## src/rtl/mult_pkg.sv

```systemverilog
// Shared definitions for the HI/LO multiply controller.
//   XLEN      operand width (only 32 is supported)
//   ITER      shift-add iterations per multiply
//   CNT_W     width of the iteration counter
//   state_t   controller FSM encoding
//   magnitude absolute value of an operand, applied only to negative operands of MULT
package mult_pkg;

  localparam int XLEN  = 32;
  localparam int ITER  = 32;
  localparam int CNT_W = 6;

  typedef enum logic {
    IDLE = 1'b0,
    RUN  = 1'b1
  } state_t;

  function automatic logic [XLEN-1:0] magnitude(input logic [XLEN-1:0] v,
                                                input logic            is_signed);
    return (is_signed && v[XLEN-1]) ? -v : v;
  endfunction

endpackage

```

## src/rtl/mult_core.sv

```systemverilog
// Radix-2 shift-add multiply datapath (unsigned magnitudes only).
// Ports:
//   clk, rst        clock, synchronous active-high reset
//   load            capture operand magnitudes, clear accumulator and counter
//   step            perform one shift-add iteration
//   is_signed       operands are two's-complement (MULT)
//   opr1, opr2      multiplicand, multiplier
//   acc_next        accumulator value after the current iteration
//   last            the current iteration is the final one
module mult_core
  import mult_pkg::*;
(
  input  logic              clk,
  input  logic              rst,
  input  logic              load,
  input  logic              step,
  input  logic              is_signed,
  input  logic [XLEN-1:0]   opr1,
  input  logic [XLEN-1:0]   opr2,
  output logic [2*XLEN-1:0] acc_next,
  output logic              last
);

  logic [2*XLEN-1:0] mcand;
  logic [2*XLEN-1:0] acc;
  logic [XLEN-1:0]   mplier;
  logic [CNT_W-1:0]  cnt;

  // Exposed combinationally so the final product can be written on the
  // same edge that completes the last iteration.
  assign acc_next = mplier[0] ? (acc + mcand) : acc;
  assign last     = (cnt == CNT_W'(ITER - 1));

  always_ff @(posedge clk) begin
    if (rst) begin
      mcand  <= '0;
      mplier <= '0;
      acc    <= '0;
      cnt    <= '0;
    end else if (load) begin
      mcand  <= {{XLEN{1'b0}}, magnitude(opr1, is_signed)};
      mplier <= magnitude(opr2, is_signed);
      acc    <= '0;
      cnt    <= '0;
    end else if (step) begin
      acc    <= acc_next;
      mcand  <= mcand << 1;
      mplier <= mplier >> 1;
      cnt    <= cnt + CNT_W'(1);
    end
  end

endmodule

```

## src/rtl/mult_ctrl.sv

```systemverilog
// Multi-cycle MULT/MULTU controller owning the architectural HI/LO registers.
// Ports:
//   clk, rst                     clock, synchronous active-high reset
//   mult_start, mult_signed      multiply request and signedness
//   mult_opr1, mult_opr2         operands, sampled with mult_start
//   hilo_rd_req                  MFHI/MFLO needs HI/LO this cycle
//   hilo_wr_en/_sel/_data        MTHI/MTLO write (sel 1 = HI)
//   busy, stall_req, done        status, pipeline stall, product-written pulse
//   hi, lo                       architectural HI/LO
//
// state | meaning
// IDLE  | HI/LO stable, accepts mult_start and MTHI/MTLO
// RUN   | one shift-add iteration per cycle, 32 cycles
module mult_ctrl
  import mult_pkg::*;
#(
  parameter int XLEN = mult_pkg::XLEN
) (
  input  logic            clk,
  input  logic            rst,
  input  logic            mult_start,
  input  logic            mult_signed,
  input  logic [XLEN-1:0] mult_opr1,
  input  logic [XLEN-1:0] mult_opr2,
  input  logic            hilo_rd_req,
  input  logic            hilo_wr_en,
  input  logic            hilo_wr_sel,
  input  logic [XLEN-1:0] hilo_wr_data,
  output logic            busy,
  output logic            stall_req,
  output logic            done,
  output logic [XLEN-1:0] hi,
  output logic [XLEN-1:0] lo
);

  state_t            state;
  state_t            state_next;
  logic              neg_result;
  logic              accept;
  logic              finish;
  logic [2*XLEN-1:0] acc_next;
  logic [2*XLEN-1:0] product;
  logic              last;

  assign busy      = (state == RUN);
  assign accept    = mult_start && (state == IDLE);
  assign finish    = busy && last;
  assign stall_req = busy && (hilo_rd_req || hilo_wr_en || mult_start);
  assign product   = neg_result ? -acc_next : acc_next;

  mult_core u_core (
    .clk       (clk),
    .rst       (rst),
    .load      (accept),
    .step      (busy),
    .is_signed (mult_signed),
    .opr1      (mult_opr1),
    .opr2      (mult_opr2),
    .acc_next  (acc_next),
    .last      (last)
  );

  always_comb begin
    state_next = state;
    case (state)
      IDLE:    if (mult_start) state_next = RUN;
      RUN:     if (last)       state_next = IDLE;
      default: state_next = IDLE;
    endcase
  end

  always_ff @(posedge clk) begin
    if (rst) begin
      state      <= IDLE;
      neg_result <= 1'b0;
      done       <= 1'b0;
      hi         <= '0;
      lo         <= '0;
    end else begin
      state <= state_next;
      done  <= finish;
      if (accept) neg_result <= mult_signed && (mult_opr1[XLEN-1] ^ mult_opr2[XLEN-1]);
      if (finish) begin
        {hi, lo} <= product;
      end else if (hilo_wr_en && !busy) begin
        // A write coinciding with mult_start lands now; the product replaces it later.
        if (hilo_wr_sel) hi <= hilo_wr_data;
        else             lo <= hilo_wr_data;
      end
    end
  end

endmodule
```

## config.mk

```make
export PLATFORM = ihp-sg13g2
export DESIGN_NAME = mult_ctrl
export DESIGN_NICKNAME = d
export VERILOG_FILES = /design/src/rtl/mult_pkg.sv /design/src/rtl/mult_core.sv /design/src/rtl/mult_ctrl.sv
export SDC_FILE = /design/constraint.sdc
export NUM_CORES = 1
export LEC_CHECK = 0
export ABC_AREA = 1
export BUFFER_PORTS_ARGS = -buffer_cell sg13g2_buf_4
export CAP_MARGIN = 20
export CELL_PAD_IN_SITES_DETAIL_PLACEMENT = 1
export CELL_PAD_IN_SITES_GLOBAL_PLACEMENT = 2
export CORE_UTILIZATION = 34
export DETAILED_ROUTE_END_ITERATION = 10
export PLACE_DENSITY = 0.79
export SLEW_MARGIN = 40
export SYNTH_ARGS = -nofsm -noshare
export SYNTH_HDL_FRONTEND = slang
export SYNTH_SLANG_ARGS = --single-unit
```

## constraint.sdc

```tcl
create_clock -name clk -period 3.6 [get_ports clk]
set_clock_uncertainty 0.05 [all_clocks]
set_input_delay 0.54 -clock clk [delete_from_list [all_inputs] [get_ports clk]]
set_output_delay 0.54 -clock clk [all_outputs]
set_load 0.02 [all_outputs]
```

; ---- Yosys cells after proc, flatten, opt, wreduce, memory -nomap -nowiden
; Cells that the tools add are included.
[word_totals]
reg_bits = 233
latchBits = 0
ram_bits = 0
rom_bits = 0
output_inout_bits = 67
mem_count = 0
[op_classes]
n_addsub = 5
mul = 0
div = 0
magnitude_cmp = 0
n_eq_ne = 2
shifts = 0
n_mux = 17
n_bitwise = 2
reduce_logical = 16
[op_table]
columns = op, count
row1 = 2-to-1 mux 32 bit, 12
row2 = 2-to-1 mux 64 bit, 2
row3 = adder 64 bit, 1
row4 = negator 32 bit, 2
row5 = negator 64 bit, 1
row6 = logical AND 1 bit, 7
row7 = adder 6 x 1 -> 6 bit (second input constant), 1
row8 = == test 6 x 5 -> 1 bit (second input constant), 1
row9 = nonzero test 2 bit, 3
row10 = AND reduction 2 bit, 2
row11 = logical OR 1 bit, 2
row12 = 2-to-1 mux 1 bit, 2
row13 = != test 2 x 1 -> 1 bit (second input constant), 1
row14 = one-hot mux 1 bit (2 select lines), 1
row15 = OR reduction 2 bit, 1
row16 = zero test 1 bit, 1
row17 = inverter 1 bit, 1
row18 = bitwise XOR 1 bit, 1

; ---- Depth between registers and ports, before layout
; Gate-level depths: netlist (run 1).
[depth]
depth_word = 5
mapped_depth = 49
ltp_nobuf = 48

; ---- By module
; From an unflattened synthesis (run 1), not the netlist that was laid out.
[hier_totals]
hier_cells = 2533
area_unflattened_um2 = 31568.6
[modules_own_cells]
columns = module, instances, cells_per_inst, area_per_inst_um2, seq_area_each_um2
row1 = mult_core, 1, 1856, 22904.9, 8132.1
row2 = mult_ctrl, 1, 677, 8663.7, 3282.2

; ---- Least setup slack after synthesis (run 1)
; OpenSTA, ideal clock, no wires.
[synth_path]
kind = reg-to-reg
start = register u_core.mcand[1]
end = register hi[30]
setup_ns = 0.125
t_arrival_ns = 3.841
setup_slack_ns = -0.416
path_stages_with_launch = 40
path_buffers = 6
path_cell_list = dfrbpq_1 -> buf_16 -> xor2_1 -> a21oi_2 -> a22oi_1 -> buf_4 -> nand2_2 -> nor2_2 -> nand2_2 -> nor2_2 -> nand2_2 -> nor2_2 -> nand2_2 -> nor2_2 -> nand2_2 -> nor2_2 -> nand3_1 -> nor3_2 -> [4 not listed] -> nor3_2 -> nand3_1 -> nor2_2 -> nand3_1 -> buf_4 -> nor3_2 -> nand3_1 -> nor2b_2 -> nand3_1 -> buf_4 -> nor3_2 -> nand3_1 -> nor2b_2 -> buf_8 -> nand3_1 -> a21oi_1 -> nand2_1 -> a21oi_2
[synth_between]
elab_chain_cells = 5
[synth_rtl]
columns = element, line
row1 = "start, declared", mult_core.sv:24  ; logic [2*XLEN-1:0] mcand;
row2 = "start signal, assigned", mult_core.sv:41  ; mcand <= {{XLEN{1'b0}}, magnitude(opr1, is_signed)};
row3 = "start signal, assigned", mult_core.sv:47  ; mcand <= mcand << 1;
row4 = adder 64 bit *, mult_core.sv:31  ; assign acc_next = mplier[0] ? (acc + mcand) : acc;
row5 = 2-to-1 mux 64 bit *, mult_core.sv:31
row6 = negator 64 bit, mult_ctrl.sv:49  ; assign product = neg_result ? -acc_next : acc_next;
row7 = 2-to-1 mux 64 bit *, mult_ctrl.sv:49
row8 = 2-to-1 mux 32 bit *, mult_ctrl.sv:83  ; if (finish) begin
row9 = "end signal, assigned", mult_ctrl.sv:84  ; {hi, lo} <= product;
row10 = "end signal, assigned", mult_ctrl.sv:87  ; if (hilo_wr_sel) hi <= hilo_wr_data;
row11 = "end, declared", mult_ctrl.sv:32  ; output logic [XLEN-1:0] hi,
; Every way passes the cells marked *; elsewhere a longest branch is shown, timed or not.
; A chain may end at the register's enable or synchronous reset.

; ---- Worst setup path after layout (run 1)
[layout_path]
start = register u_core.acc[1]
end = register lo[20]
[layout_between]
elab_chain_cells = 5
[layout_rtl]
columns = element, line
row1 = "start, declared", mult_core.sv:25  ; logic [2*XLEN-1:0] acc;
row2 = "start signal, assigned", mult_core.sv:46  ; acc <= acc_next;
row3 = adder 64 bit, mult_core.sv:31
row4 = 2-to-1 mux 64 bit *, mult_core.sv:31
row5 = negator 64 bit, mult_ctrl.sv:49
row6 = 2-to-1 mux 64 bit *, mult_ctrl.sv:49
row7 = 2-to-1 mux 32 bit *, mult_ctrl.sv:83
row8 = "end signal, assigned", mult_ctrl.sv:84
row9 = "end signal, assigned", mult_ctrl.sv:88  ; else lo <= hilo_wr_data;
row10 = "end, declared", mult_ctrl.sv:33  ; output logic [XLEN-1:0] lo
; Marked as above.

==> metrics.md, run 1 <==
| Metric | Value |
|---|---|
| Yosys warns | `1` |
| RSZ-0062 raised after global routing | `yes` |
| CTS hold repair buffers | `0` |
| Tot GR Track Use | `9.63%` |
| Final std cells w/o fill | `3223` |
| WL/cell | `26.7 um` |
| Vias in the first global route | `18700` |
| Global placer's final weighted congestion | `0.494` |
| Final Cell Area | `39100 sq um` |
| Core Rows | `78` |
| Post-DRT Antenna Nets | `0` |
| Critical Path End Type | `flip-flop` |
| CTS tree | `done` |
| Area growth, synth to finish | `27.8%` |
| CTS Buf Count | `39` |
| First-pass GRT wire length | `128 mm` |
| VDD IR max | `0.00802 V` |
| Total core area | `88300 sq um` |
| Initial antenna violation count | `0` |
| Most common cell after layout, fill and taps aside | `buf_1` |
| WP data arrival | `4.36 ns` |
| Pwr dens | `185 nW/um^2` |
| Final hold violations | `0` |
| Cell Area, Placed | `35800 sq um` |
| Synthesized area per cell | `12.5 sq um` |
| Hold Crit Class | `flip-flop to flip-flop` |
| Final setup violation count | `30` |
| Outcome | `complete, but fails checks` |
| Worst-margin pin slew | `0.594 ns` |
| Startpoint types | `flip-flop` |
| Post-Route WL | `86.0 mm` |
| CP top delay family | `buffers and inverters` |
| IO Pins | `170` |
| Buf/Inv on CP | `23` |
| Slew Limit Fails | `0` |
| Synthesized instance count | `2455` |
| Crit path kind | `flip-flop to flip-flop` |
| Fill count | `6651` |
| Ratio of cells with drive above 1 in the final layout | `11.2%` |
| Clock latency on the worst-skew pair | `0.27 ns` |
| Final period util | `119%` |
| Chip height | `335 um` |
| Post-DP HPWL | `69.3 mm` |
| Largest net degree at the start of global routing | `9` |
| Clock buffer depth | `3` |
| Post-synthesis sequential area ratio | `37.3%` |
| Via count | `18300` |
| Initial Util | `34.6%` |
| TritonRoute pass-1 iters | `5` |
| Critical Path RT | `3.69 ns` |
| Worst setup margin | `-0.675 ns` |
| Reg clk slew, reported paths | `0.02 ns` |
| Avg Vias per Cell | `5.67` |
| Commonest non-fill, non-tap cells in the layout | `buf_1, a21oi_1, nand2_1` |
| Tapcells | `0` |
| Peak Freq | `234 MHz` |
| Leak | `2930 nW` |
| Die Area | `112000 sq um` |
| Yosys cell types | `34` |
| Slowest cell delay on critical path | `0.21 ns` |
| Rel. slew slack | `76.3%` |
| Root Buffer | `buf_16` |
| Max FO, Critical Path | `5` |
| Die W | `335 um` |
| Max Cap Viol | `0` |
| DRT iter0 DRCs | `890` |
| # port buffers | `169` |
| DR DRC count | `0` |
| TritonCTS Sinks | `233` |
| Worst path most repeated cell | `buf_1` |
| Post-Synthesis Cell Area | `30600 sq um` |
| Total gr overflow | `0` |
| Synth Register Bits | `233` |
| Reg-to-reg setup timing slack | `-0.67 ns` |
| Nets | `3324` |
| Final Core Density | `44.2%` |
| CTS H-tree depth | `3` |
| Worst path slowest cell | `dfrbpq_2` |
| Min cycle time layout | `4.27 ns` |
| Ant. Diodes | `0` |
| Top FF cell, synth | `dfrbpq_1` |
| Failing checks | `negative setup slack` |
| Placed cells | `3057` |
| Pins over their fanout limit | `0` |
==> cell usage after synthesis, types with 6 or more instances <==
cell,n,area share (%)
buf_4,8,0.38
and2_1,6,0.18
nor2_2,7,0.25
nand3_1,117,3.5
dfrbpq_1,233,37
nand2_1,438,10
nand2b_1,27,0.80
a22oi_1,64,2.3
a21oi_1,407,12
xnor2_1,52,2.5
buf_8,14,1.1
o21ai_1,217,6.4
inv_1,237,4.2
nor2b_1,91,2.7
xor2_1,18,0.85
buf_1,124,2.9
a21oi_2,12,0.57
nand3b_1,52,2.2
a21o_1,19,0.79
nand2_2,12,0.43
nor2_1,235,5.6
a221oi_1,9,0.43
nor3_1,30,0.89
==> sequential cells by signal (all words and copies together), names as in the netlist <==
| register | flops |
|---|---|
| lo | 32 |
| neg_result | 1 |
| busy | 1 |
| u_core.mplier | 32 |
| u_core.cnt | 6 |
| hi | 32 |
| u_core.mcand | 64 |
| done | 1 |
| u_core.acc | 64 |
==> worst reg2reg max path, delay by kind of cell (launching register included) <==
kind / cells / stage delay (ns)
DFF: 1 / 0.21
xor gates and xnor gates: 1 / 0.19
buffers and inverters: 23 / 1.77
AOI/OAI and AO/OA: 5 / 0.38
and+or+nand+nor: 18 / 1.52
==> power by group <==
part | internal, W | switching, W
combinational | 0.000367 | 0.000574
clock | 0.00170 | 0.000869
sequential | 0.00365 | 0.0000721
==> cell families after synthesis <==
| group | synth area share, % |
|---|---|
| XOR/XNOR | 3.32 |
| flip-flops | 37.3 |
| buffers and inverters | 9.26 |
| AND/OR/NAND/NOR | 27.5 |
| AO/OA/AOI/OAI | 22.6 |
| other | 0.0237 |
==> metrics by stage <==
step	TNS (ns)	power, W	setup slack, ns	hold slack [ns]
after floorplan	-3.76	0.00426	-0.390	0.228
after global placement	-1.48	0.00459	-0.158	0.245
after detailed placement	-3.93	0.00462	-0.333	0.257
after CTS	-2.87	0.00722	-0.216	0.265
after global routing	-23.53	0.00749	-0.968	0.278
final	-11.44	0.00724	-0.675	0.260
==> timing repair <==
action | in CTS | in global routing
setup endpoints to repair | 22 | 53
resized for setup | 8 | 100
gates cloned | 0 | 0
setup buffers | 52 | 94
pin swaps | 8 | 45
==> routing by layer <==
layer / routed length [um] / GRT usage [%] / vias to the layer above / share of wire, %
Metal4: 2210 / 0.192 / 4 / 2.6
Metal5: 7 / 0 / - / 0.0081
Metal3: 35800 / 14.7 / 300 / 42
Metal1: - / - / 9636 / -
Metal2: 47900 / 24.6 / 8330 / 56
==> worst paths after layout <==
kind	to	cells after the start	from
max	lo[20]	47	u_core.acc[1]
min	u_core.cnt[5]	2	u_core.cnt[5]
max reg2reg	lo[20]	47	u_core.acc[1]
min reg2reg	u_core.cnt[5]	2	u_core.cnt[5]
==> final cells by class <==
type                            count  area [sq um]  area share [%]
Multi-Input combinational cell   1829         16700            42.7
Sequential cell                   233         11400            29.2
Timing Repair Buffer              647          6040            15.5
Clock buffer                       42          1910            4.88
Tie cell                          233          1690            4.33
Inverter                          238          1310            3.36
Clock inverter                      1          5.44          0.0139
Power figures use the tool's default switching activity.
==> inputs of run 2 (changes only) <==
--- a/config.mk
+++ b/config.mk
@@ -12,8 +12,10 @@
 export CELL_PAD_IN_SITES_GLOBAL_PLACEMENT = 2
 export CORE_UTILIZATION = 34
 export DETAILED_ROUTE_END_ITERATION = 10
+export MAX_ROUTING_LAYER = Metal4
 export PLACE_DENSITY = 0.79
 export SLEW_MARGIN = 40
 export SYNTH_ARGS = -nofsm -noshare
 export SYNTH_HDL_FRONTEND = slang
+export SYNTH_HIERARCHICAL = 1
 export SYNTH_SLANG_ARGS = --single-unit
==> run 2 against run 1 <==
  * The flow still finishes with violations (negative setup slack)
  * Die area is 2.9% higher
  * Worst setup slack better by 0.60 ns
  * Sequential cell count stayed put
  * Utilization is 1.4 points lower
  * Fmax is 16% higher
  * Combinational power is 28% higher
  * Critical endpoint is now u_core/acc[56]
==> metrics.md, run 2 <==
| Metric | Value |
|---|---|
| Reg clk slew, reported paths | `0.03 ns (about the same)` |
| CTS H-tree depth | `3 (unchanged)` |
| IO Pins | `170 (unchanged)` |
| Crit path kind | `flip-flop to flip-flop` |
| Simple-gate share of the synthesized area | `24.1% (-3.4 points)` |
| Peak Freq | `272 MHz (+16%)` |
| Total core area | `92000 sq um (+4.2%)` |
| CTS hold repair buffers | `0 (unchanged)` |
| Die W | `340 um (+1.4%)` |
| First-pass GRT wire length | `127 mm (-0.84%)` |
| WL/cell | `26.1 um (-2.1%)` |
| Count leader, synth | `nand2_1` |
| Top FF cell, synth | `dfrbpq_1` |
| Register area | `11400 sq um (unchanged)` |
| Cell taking the most area after synthesis | `dfrbpq_1` |
| Clock latency on the worst-skew pair | `0.28 ns (about the same)` |
| TritonCTS Sinks | `233 (unchanged)` |
| Final Core Density | `42.8% (-1.4 points)` |
| Synth Register Bits | `233 (unchanged)` |
| Main combinational cell family by area after synthesis | `simple AND/OR/NAND/NOR gates` |
| Pins over their fanout limit | `0 (unchanged)` |
| Nets | `3301 (-0.69%)` |
| Final std cells w/o fill | `3200 (-0.71%)` |
| Mux cell area share after synthesis | `0% (unchanged)` |
| Total gr overflow | `0 (unchanged)` |
| Rel. slew slack | `80.7% (+4.4 points)` |
| Most frequent cells after synthesis | `nand2_1, o21ai_1, a21oi_1` |
| Leak | `3160 nW (+7.9%)` |
| Chip height | `340 um (+1.4%)` |
| Post-Synthesis Cell Area | `31600 sq um (+3.2%)` |
| XOR/XNOR share of the synthesized area | `6.94% (+3.6 points)` |
| CTS tree | `done` |
| Avg Vias per Cell | `5.55 (-2.1%)` |
| Largest registers | `u_core/acc x64, u_core/mcand x64` |
| Failing checks | `negative setup slack` |
| Tapcells | `0 (unchanged)` |
| RSZ-0062 raised after global routing | `yes` |
| Final setup violation count | `4 (-87%)` |
| Setup TNS | `-0.195 ns (+11.25 ns)` |
| Initial Util | `34.3% (-0.33 points)` |
| Largest net degree at the start of global routing | `9 (unchanged)` |
| Min cycle time layout | `3.67 ns (-0.605 ns)` |
| Worst-margin pin slew | `0.483 ns (-0.111 ns)` |
| Worst path most repeated cell | `nand2_2` |
| Most common cell after layout, fill and taps aside | `o21ai_1` |
| Worst path slowest cell | `dfrbpq_2` |
| DRT iter0 DRCs | `916 (+2.9%)` |
| Final hold violations | `0 (unchanged)` |
| Clock buffer depth | `3 (unchanged)` |
| Root Buffer | `buf_16` |
| Critical Path RT | `3.70 ns (about the same)` |
| DP Worst Slack | `-0.139 ns (+0.195 ns)` |
| Hold Crit Class | `flip-flop to flip-flop` |
| Placed cells | `3073 (+0.52%)` |
| TritonRoute pass-1 iters | `7 (+2)` |
| Multi-input gate area | `17300 sq um (+3.6%)` |
| Max Cap Viol | `0 (unchanged)` |
| Max FO, Critical Path | `3 (-2)` |
| CTS Buf Count | `39 (unchanged)` |
| Ant. Diodes | `0 (unchanged)` |
| Top cells by area, synth | `dfrbpq_1, o21ai_1, a21oi_1, nand2_1, xnor2_1` |
| Die Area | `115000 sq um (+2.9%)` |
| Ratio of cells with drive above 1 in the final layout | `13.4% (+2.2 points)` |
| Outcome | `complete, but fails checks` |
| Slowest cell delay on critical path | `0.19 ns (-0.02 ns)` |
| Yosys cell types | `37 (+8.8%)` |
| WP data arrival | `3.77 ns (-0.59 ns)` |
| Fill count | `6947 (+4.5%)` |
| Area growth, synth to finish | `24.9%` |
| Synthesized instance count | `2533 (+3.2%)` |
| Slew Limit Fails | `0 (unchanged)` |
| Tot GR Track Use | `12.7% (+3.1 points)` |
| Compound-Gate Fraction of Synth Area | `22.8% (+0.21 points)` |
| Synthesized area per cell | `12.5 sq um (about the same)` |
| Core Rows | `80 (+2.6%)` |
| Pwr dens | `193 nW/um^2 (+4.0%)` |
| Final Power | `0.00759 W (+4.9%)` |
| Vias in the first global route | `18600 (-0.064%)` |
| Startpoint types | `flip-flop` |
| Post-Route WL | `83.5 mm (-2.8%)` |
| Final period util | `102% (-17 points)` |
| Post-synthesis sequential area ratio | `36.2% (-1.2 points)` |
| Worst setup margin | `-0.0698 ns (+0.605 ns)` |
| Critical Path End Type | `flip-flop` |
| Commonest non-fill, non-tap cells in the layout | `o21ai_1, nand2_1, buf_1` |
| # port buffers | `169 (unchanged)` |
| Top cell type's share of synthesized area | `36.2% (-1.2 points)` |
| Global placer's final weighted congestion | `0.632 (+28%)` |
| Post-DP HPWL | `68.9 mm (-0.58%)` |
| Yosys warns | `4 (+3)` |
| VDD IR max | `0.00746 V (-7.0%)` |
| Via count | `17800 (-2.8%)` |
| Post-DRT Antenna Nets | `0 (unchanged)` |
| DR DRC count | `0 (unchanged)` |
| Initial antenna violation count | `0 (unchanged)` |
-- run 2: changes by cell type after synthesis, moves of 46 or more --
cell	change
a21o_1	+47
nand2_1	-64
a21oi_1	-91
nand2_2	+54
xnor2_1	+68
nand3_1	-60
inv_1	+74
nand3b_1	-46
o21ai_1	+143
a22oi_1	-61
-- run 2: where the power goes --
part / internal, W / switching (W)
registers: 0.00370 / 0.0000878
clock network: 0.00170 / 0.000890
logic: 0.000472 / 0.000740
-- run 2: cell families (layout without fill, tap and decap cells) --
group,count (synthesis),after routing
simple gates,924,924
xor+xnor,151,151
flops,233,233
compound gates,758,758
buf+inv,465,901
other cells,2,233
-- run 2: layer usage --
metal	up-vias	track usage, %	routed length (um)
Metal5	-	-	0
Metal4	0	0	1890
Metal3	250	14.3	35500
Metal2	8049	23.3	46100
Metal1	9456	-	-
-- run 2: final cells by class --
class	instances	share of cell area, %
multi-input cells	1833	43.9
flip-flops and latches	233	29.0
repair buffers	533	13.3
clock buffers	42	4.83
inverters	325	4.67
tie cells	233	4.29
clock inverters	1	0.0138
-- run 2: stage by stage --
step | hold slack (ns) | instance area (sq um)
2_1_floorplan | 0.213 | 33200
3_3_place_gp | 0.226 | 36400
3_5_place_dp | 0.237 | 36400
4_1_cts | 0.246 | 38500
5_1_grt | 0.256 | 39400
6_report | 0.240 | 39400
-- run 2: repair_timing --
| action | CTS | global route |
|---|---|---|
| resized for setup | 13 | 85 |
| endpoints found under the setup margin | 13 | 39 |
| pin swaps | 12 | 67 |
| setup buffers | 18 | 85 |
-- run 2: final timing paths --
| check | slack [ns] | cells after the start | startpoint | endpoint |
|---|---|---|---|---|
| worst max register to register | -0.07 | 48 | u_core/acc[0] | u_core/acc[56] |
| worst max-delay path | -0.07 | 48 | u_core/acc[0] | u_core/acc[56] |
| worst min-delay path | 0.24 | 1 | u_core/cnt[5] | u_core/cnt[5] |
| worst min register to register | 0.24 | 1 | u_core/cnt[5] | u_core/cnt[5] |
-- run 2: worst max-delay path: cells and delay by family (launching register included) --
kind,cells,cell delay [ns]
simple gates,34,2.08
flops,1,0.19
xor+xnor,1,0.09
buf+inv,10,0.76
compound gates,3,0.40
==> inputs of run 3 (changes only) <==
--- a/config.mk
+++ b/config.mk
@@ -6,7 +6,7 @@
 export NUM_CORES = 1
 export LEC_CHECK = 0
 export ABC_AREA = 1
-export BUFFER_PORTS_ARGS = -buffer_cell sg13g2_buf_4
+export BUFFER_PORTS_ARGS = -buffer_cell sg13g2_buf_2
 export CAP_MARGIN = 20
 export CELL_PAD_IN_SITES_DETAIL_PLACEMENT = 1
 export CELL_PAD_IN_SITES_GLOBAL_PLACEMENT = 2
==> run 3 against run 2 <==
  * The run still ends with negative setup slack unresolved
  * Via count rose by 0.55%
  * Worst hold slack improved by 0.0080 ns
  * Sequential share of layout area rose by 0.75 points
  * Sequential power about the same
  * Final area shrank 2.5%
  * Register-to-register slack worse by 0.03 ns
  * Count of clock-buffer cells in the layout unchanged
  * Total power fell by 1.0%
  * Global-route usage up 0.085 points
  * Critical path depth down 3
  * Non-clock buffer count fell by 2
  * Fmax decreased by 0.70%
  * Critical endpoint is now hi[30]
==> metrics.md, run 3 (synthesis gave the netlist of run 2 again) <==
| Metric | Value |
|---|---|
| Avg Vias per Cell | `5.58 (+0.61%)` |
| Clock buffer depth | `3 (unchanged)` |
| Share of power burned in registers | `50.4% (+0.5 points)` |
| Hold Crit Class | `flip-flop to flip-flop` |
| Peak Freq | `271 MHz (-0.70%)` |
| Ant. Diodes | `0 (unchanged)` |
| Tapcells | `0 (unchanged)` |
| WL/cell | `26.1 um (+0.17%)` |
| Slew Limit Fails | `0 (unchanged)` |
| DP Worst Slack | `-0.0981 ns (+0.0407 ns)` |
| Global placer's final weighted congestion | `0.635 (+0.49%)` |
| Post-DP HPWL | `69.2 mm (+0.52%)` |
| Core Rows | `80 (unchanged)` |
| Largest net degree at the start of global routing | `9 (unchanged)` |
| Final period util | `103% (+0.72 points)` |
| CTS H-tree depth | `3 (unchanged)` |
| Area growth, synth to finish | `21.7%` |
| Initial antenna violation count | `0 (unchanged)` |
| Worst path slowest cell | `dfrbpq_2` |
| Min cycle time layout | `3.70 ns (+0.0259 ns)` |
| Critical Path End Type | `flip-flop` |
| Slowest cell delay on critical path | `0.19 ns (about the same)` |
| Chip height | `340 um (unchanged)` |
| WP data arrival | `3.79 ns (+0.02 ns)` |
| Sw Ratio | `22.5% (-0.10 points)` |
| TritonRoute pass-1 iters | `7 (unchanged)` |
| Final setup violation count | `9 (+5)` |
| Sw Pwr | `0.00169 W (-1.4%)` |
| Worst setup startpoint | `u_core/acc[0]` |
| Critical Path RT | `3.69 ns (about the same)` |
| Fill count | `7009 (+0.89%)` |
| DR DRC count | `0 (unchanged)` |
| Nets | `3299 (-0.061%)` |
| Worst-margin pin slew | `0.441 ns (-0.0413 ns)` |
| RR Startpoint | `u_core/acc[0]` |
| Failing checks | `negative setup slack` |
| Die W | `340 um (unchanged)` |
| Startpoint types | `flip-flop` |
| Clock latency on the worst-skew pair | `0.27 ns (about the same)` |
| Final hold violations | `0 (unchanged)` |
| Vias in the first global route | `18600 (-0.080%)` |
| Final Cell Area | `38400 sq um (-2.5%)` |
| First-pass GRT wire length | `128 mm (+0.87%)` |
| Comb pwr share | `15.3% (-0.7 points)` |
| Outcome | `complete, but fails checks` |
| Commonest non-fill, non-tap cells in the layout | `o21ai_1, nand2_1, buf_1` |
| Final Power | `0.00751 W (-1.0%)` |
| Post-DRT Antenna Nets | `0 (unchanged)` |
| CTS hold repair buffers | `0 (unchanged)` |
| Max Cap Viol | `0 (unchanged)` |
| Die Area | `115000 sq um (unchanged)` |
| # port buffers | `169 (unchanged)` |
| Reg clk slew, reported paths | `0.03 ns (about the same)` |
| RSZ-0062 raised after global routing | `yes` |
| TritonCTS Sinks | `233 (unchanged)` |
| Worst setup margin | `-0.0957 ns (-0.0259 ns)` |
| Via count | `17900 (+0.55%)` |
| VDD IR max | `0.0137 V (+84%)` |
| Placed cells | `3081 (+0.26%)` |
| Pins over their fanout limit | `0 (unchanged)` |
| Ratio of cells with drive above 1 in the final layout | `13.4% (about the same)` |
| CTS tree | `done` |
| Hold_sp | `u_core/cnt[5]` |
| Initial Util | `34.3% (unchanged)` |
| Leak | `3200 nW (+1.1%)` |
| Pwr dens | `196 nW/um^2 (+1.6%)` |
| Max FO, Critical Path | `3 (unchanged)` |
| DRT iter0 DRCs | `882 (-3.7%)` |
| Tot GR Track Use | `12.8% (+0.085 points)` |
| Final std cells w/o fill | `3198 (-0.063%)` |
| Total gr overflow | `0 (unchanged)` |
| Largest registers | `u_core/acc x64, u_core/mcand x64` |
| Crit path kind | `flip-flop to flip-flop` |
| Root Buffer | `buf_16` |
| Total core area | `92000 sq um (unchanged)` |
| CTS Buf Count | `39 (unchanged)` |
| Most common cell after layout, fill and taps aside | `o21ai_1` |
| IO Pins | `170 (unchanged)` |
| Post-Route WL | `83.6 mm (+0.11%)` |
| Cell Area, Placed | `35600 sq um (-2.4%)` |
| Clock group share of total power | `34.3% (about the same)` |
| Internal power consumption | `0.00582 W (-0.87%)` |
| Rel. slew slack | `82.4% (+1.6 points)` |
| Worst path most repeated cell | `nand2_2` |
## run 3: cell count changes in the layout (fill, tap and decap cells not counted), moves of 2 or more
cell | previous run | this run
nor2b_2 | 3 | 1
nor2b_1 | 49 | 51
a21oi_2 | 16 | 22
buf_1 | 337 | 333
nor2_1 | 214 | 218
a21oi_1 | 302 | 296
buf_2 | 19 | 194
nor2_2 | 32 | 28
buf_8 | 8 | 3
buf_4 | 169 | 1
## run 3: critical path, delay by kind of cell, from the launching register on
family,cells,cell delay (ns)
flops,1,0.19
compound gates,3,0.40
buf+inv,2,0.12
simple gates,39,2.71
xor+xnor,1,0.10
## run 3: layer usage
layer | wire length (um) | track usage (%)
Metal5 | 0 | -
Metal4 | 1720 | 0.0439
Metal3 | 35700 | 14.3
Metal2 | 46200 | 23.6
## run 3: layout make-up
cell class	instances	area (sq um)	share of cell area, %
Multi-Input combinational cell	1833	17300	45.0
Sequential cell	233	11400	29.7
Timing Repair Buffer	531	4260	11.1
Clock buffer	42	1910	4.96
Inverter	325	1840	4.78
Tie cell	233	1690	4.40
Clock inverter	1	5.44	0.0142
## run 3: timing repair
item,CTS,global route
gates resized for setup,9,86
endpoints found under the hold margin,0,0
pin swaps,10,66
setup buffers,33,57
endpoints found under the setup margin,11,39
## run 3: path summary, 6_finish.rpt
kind,slack (ns),cells after the start,end
hold / removal,0.25,1,u_core/cnt[5]
setup reg to reg,-0.1,45,hi[30]
setup / recovery,-0.1,45,hi[30]
hold reg to reg,0.25,1,u_core/cnt[5]
## run 3: metrics by stage
| stage | hold slack (ns) | utilization, % | TNS [ns] |
|---|---|---|---|
| floorplan | 0.213 | - | 0 |
| global placement | 0.226 | 38.6 | -0.0206 |
| detailed placement | 0.244 | 38.6 | -0.594 |
| CTS | 0.252 | 41.0 | -0.0830 |
| global route | 0.267 | 41.7 | -9.76 |
| finish | 0.248 | 41.7 | -0.453 |
## run 3: power groups by stage
stage / Combinational (W) / Clock (W) / Sequential (W)
after floorplan: 0.000712 / 0 / 0.00379
after global placement: 0.00106 / 0 / 0.00381
after detailed placement: 0.00108 / 0 / 0.00382
after CTS: 0.00110 / 0.00261 / 0.00379
after global routing: 0.00129 / 0.00272 / 0.00380
final: 0.00115 / 0.00258 / 0.00379
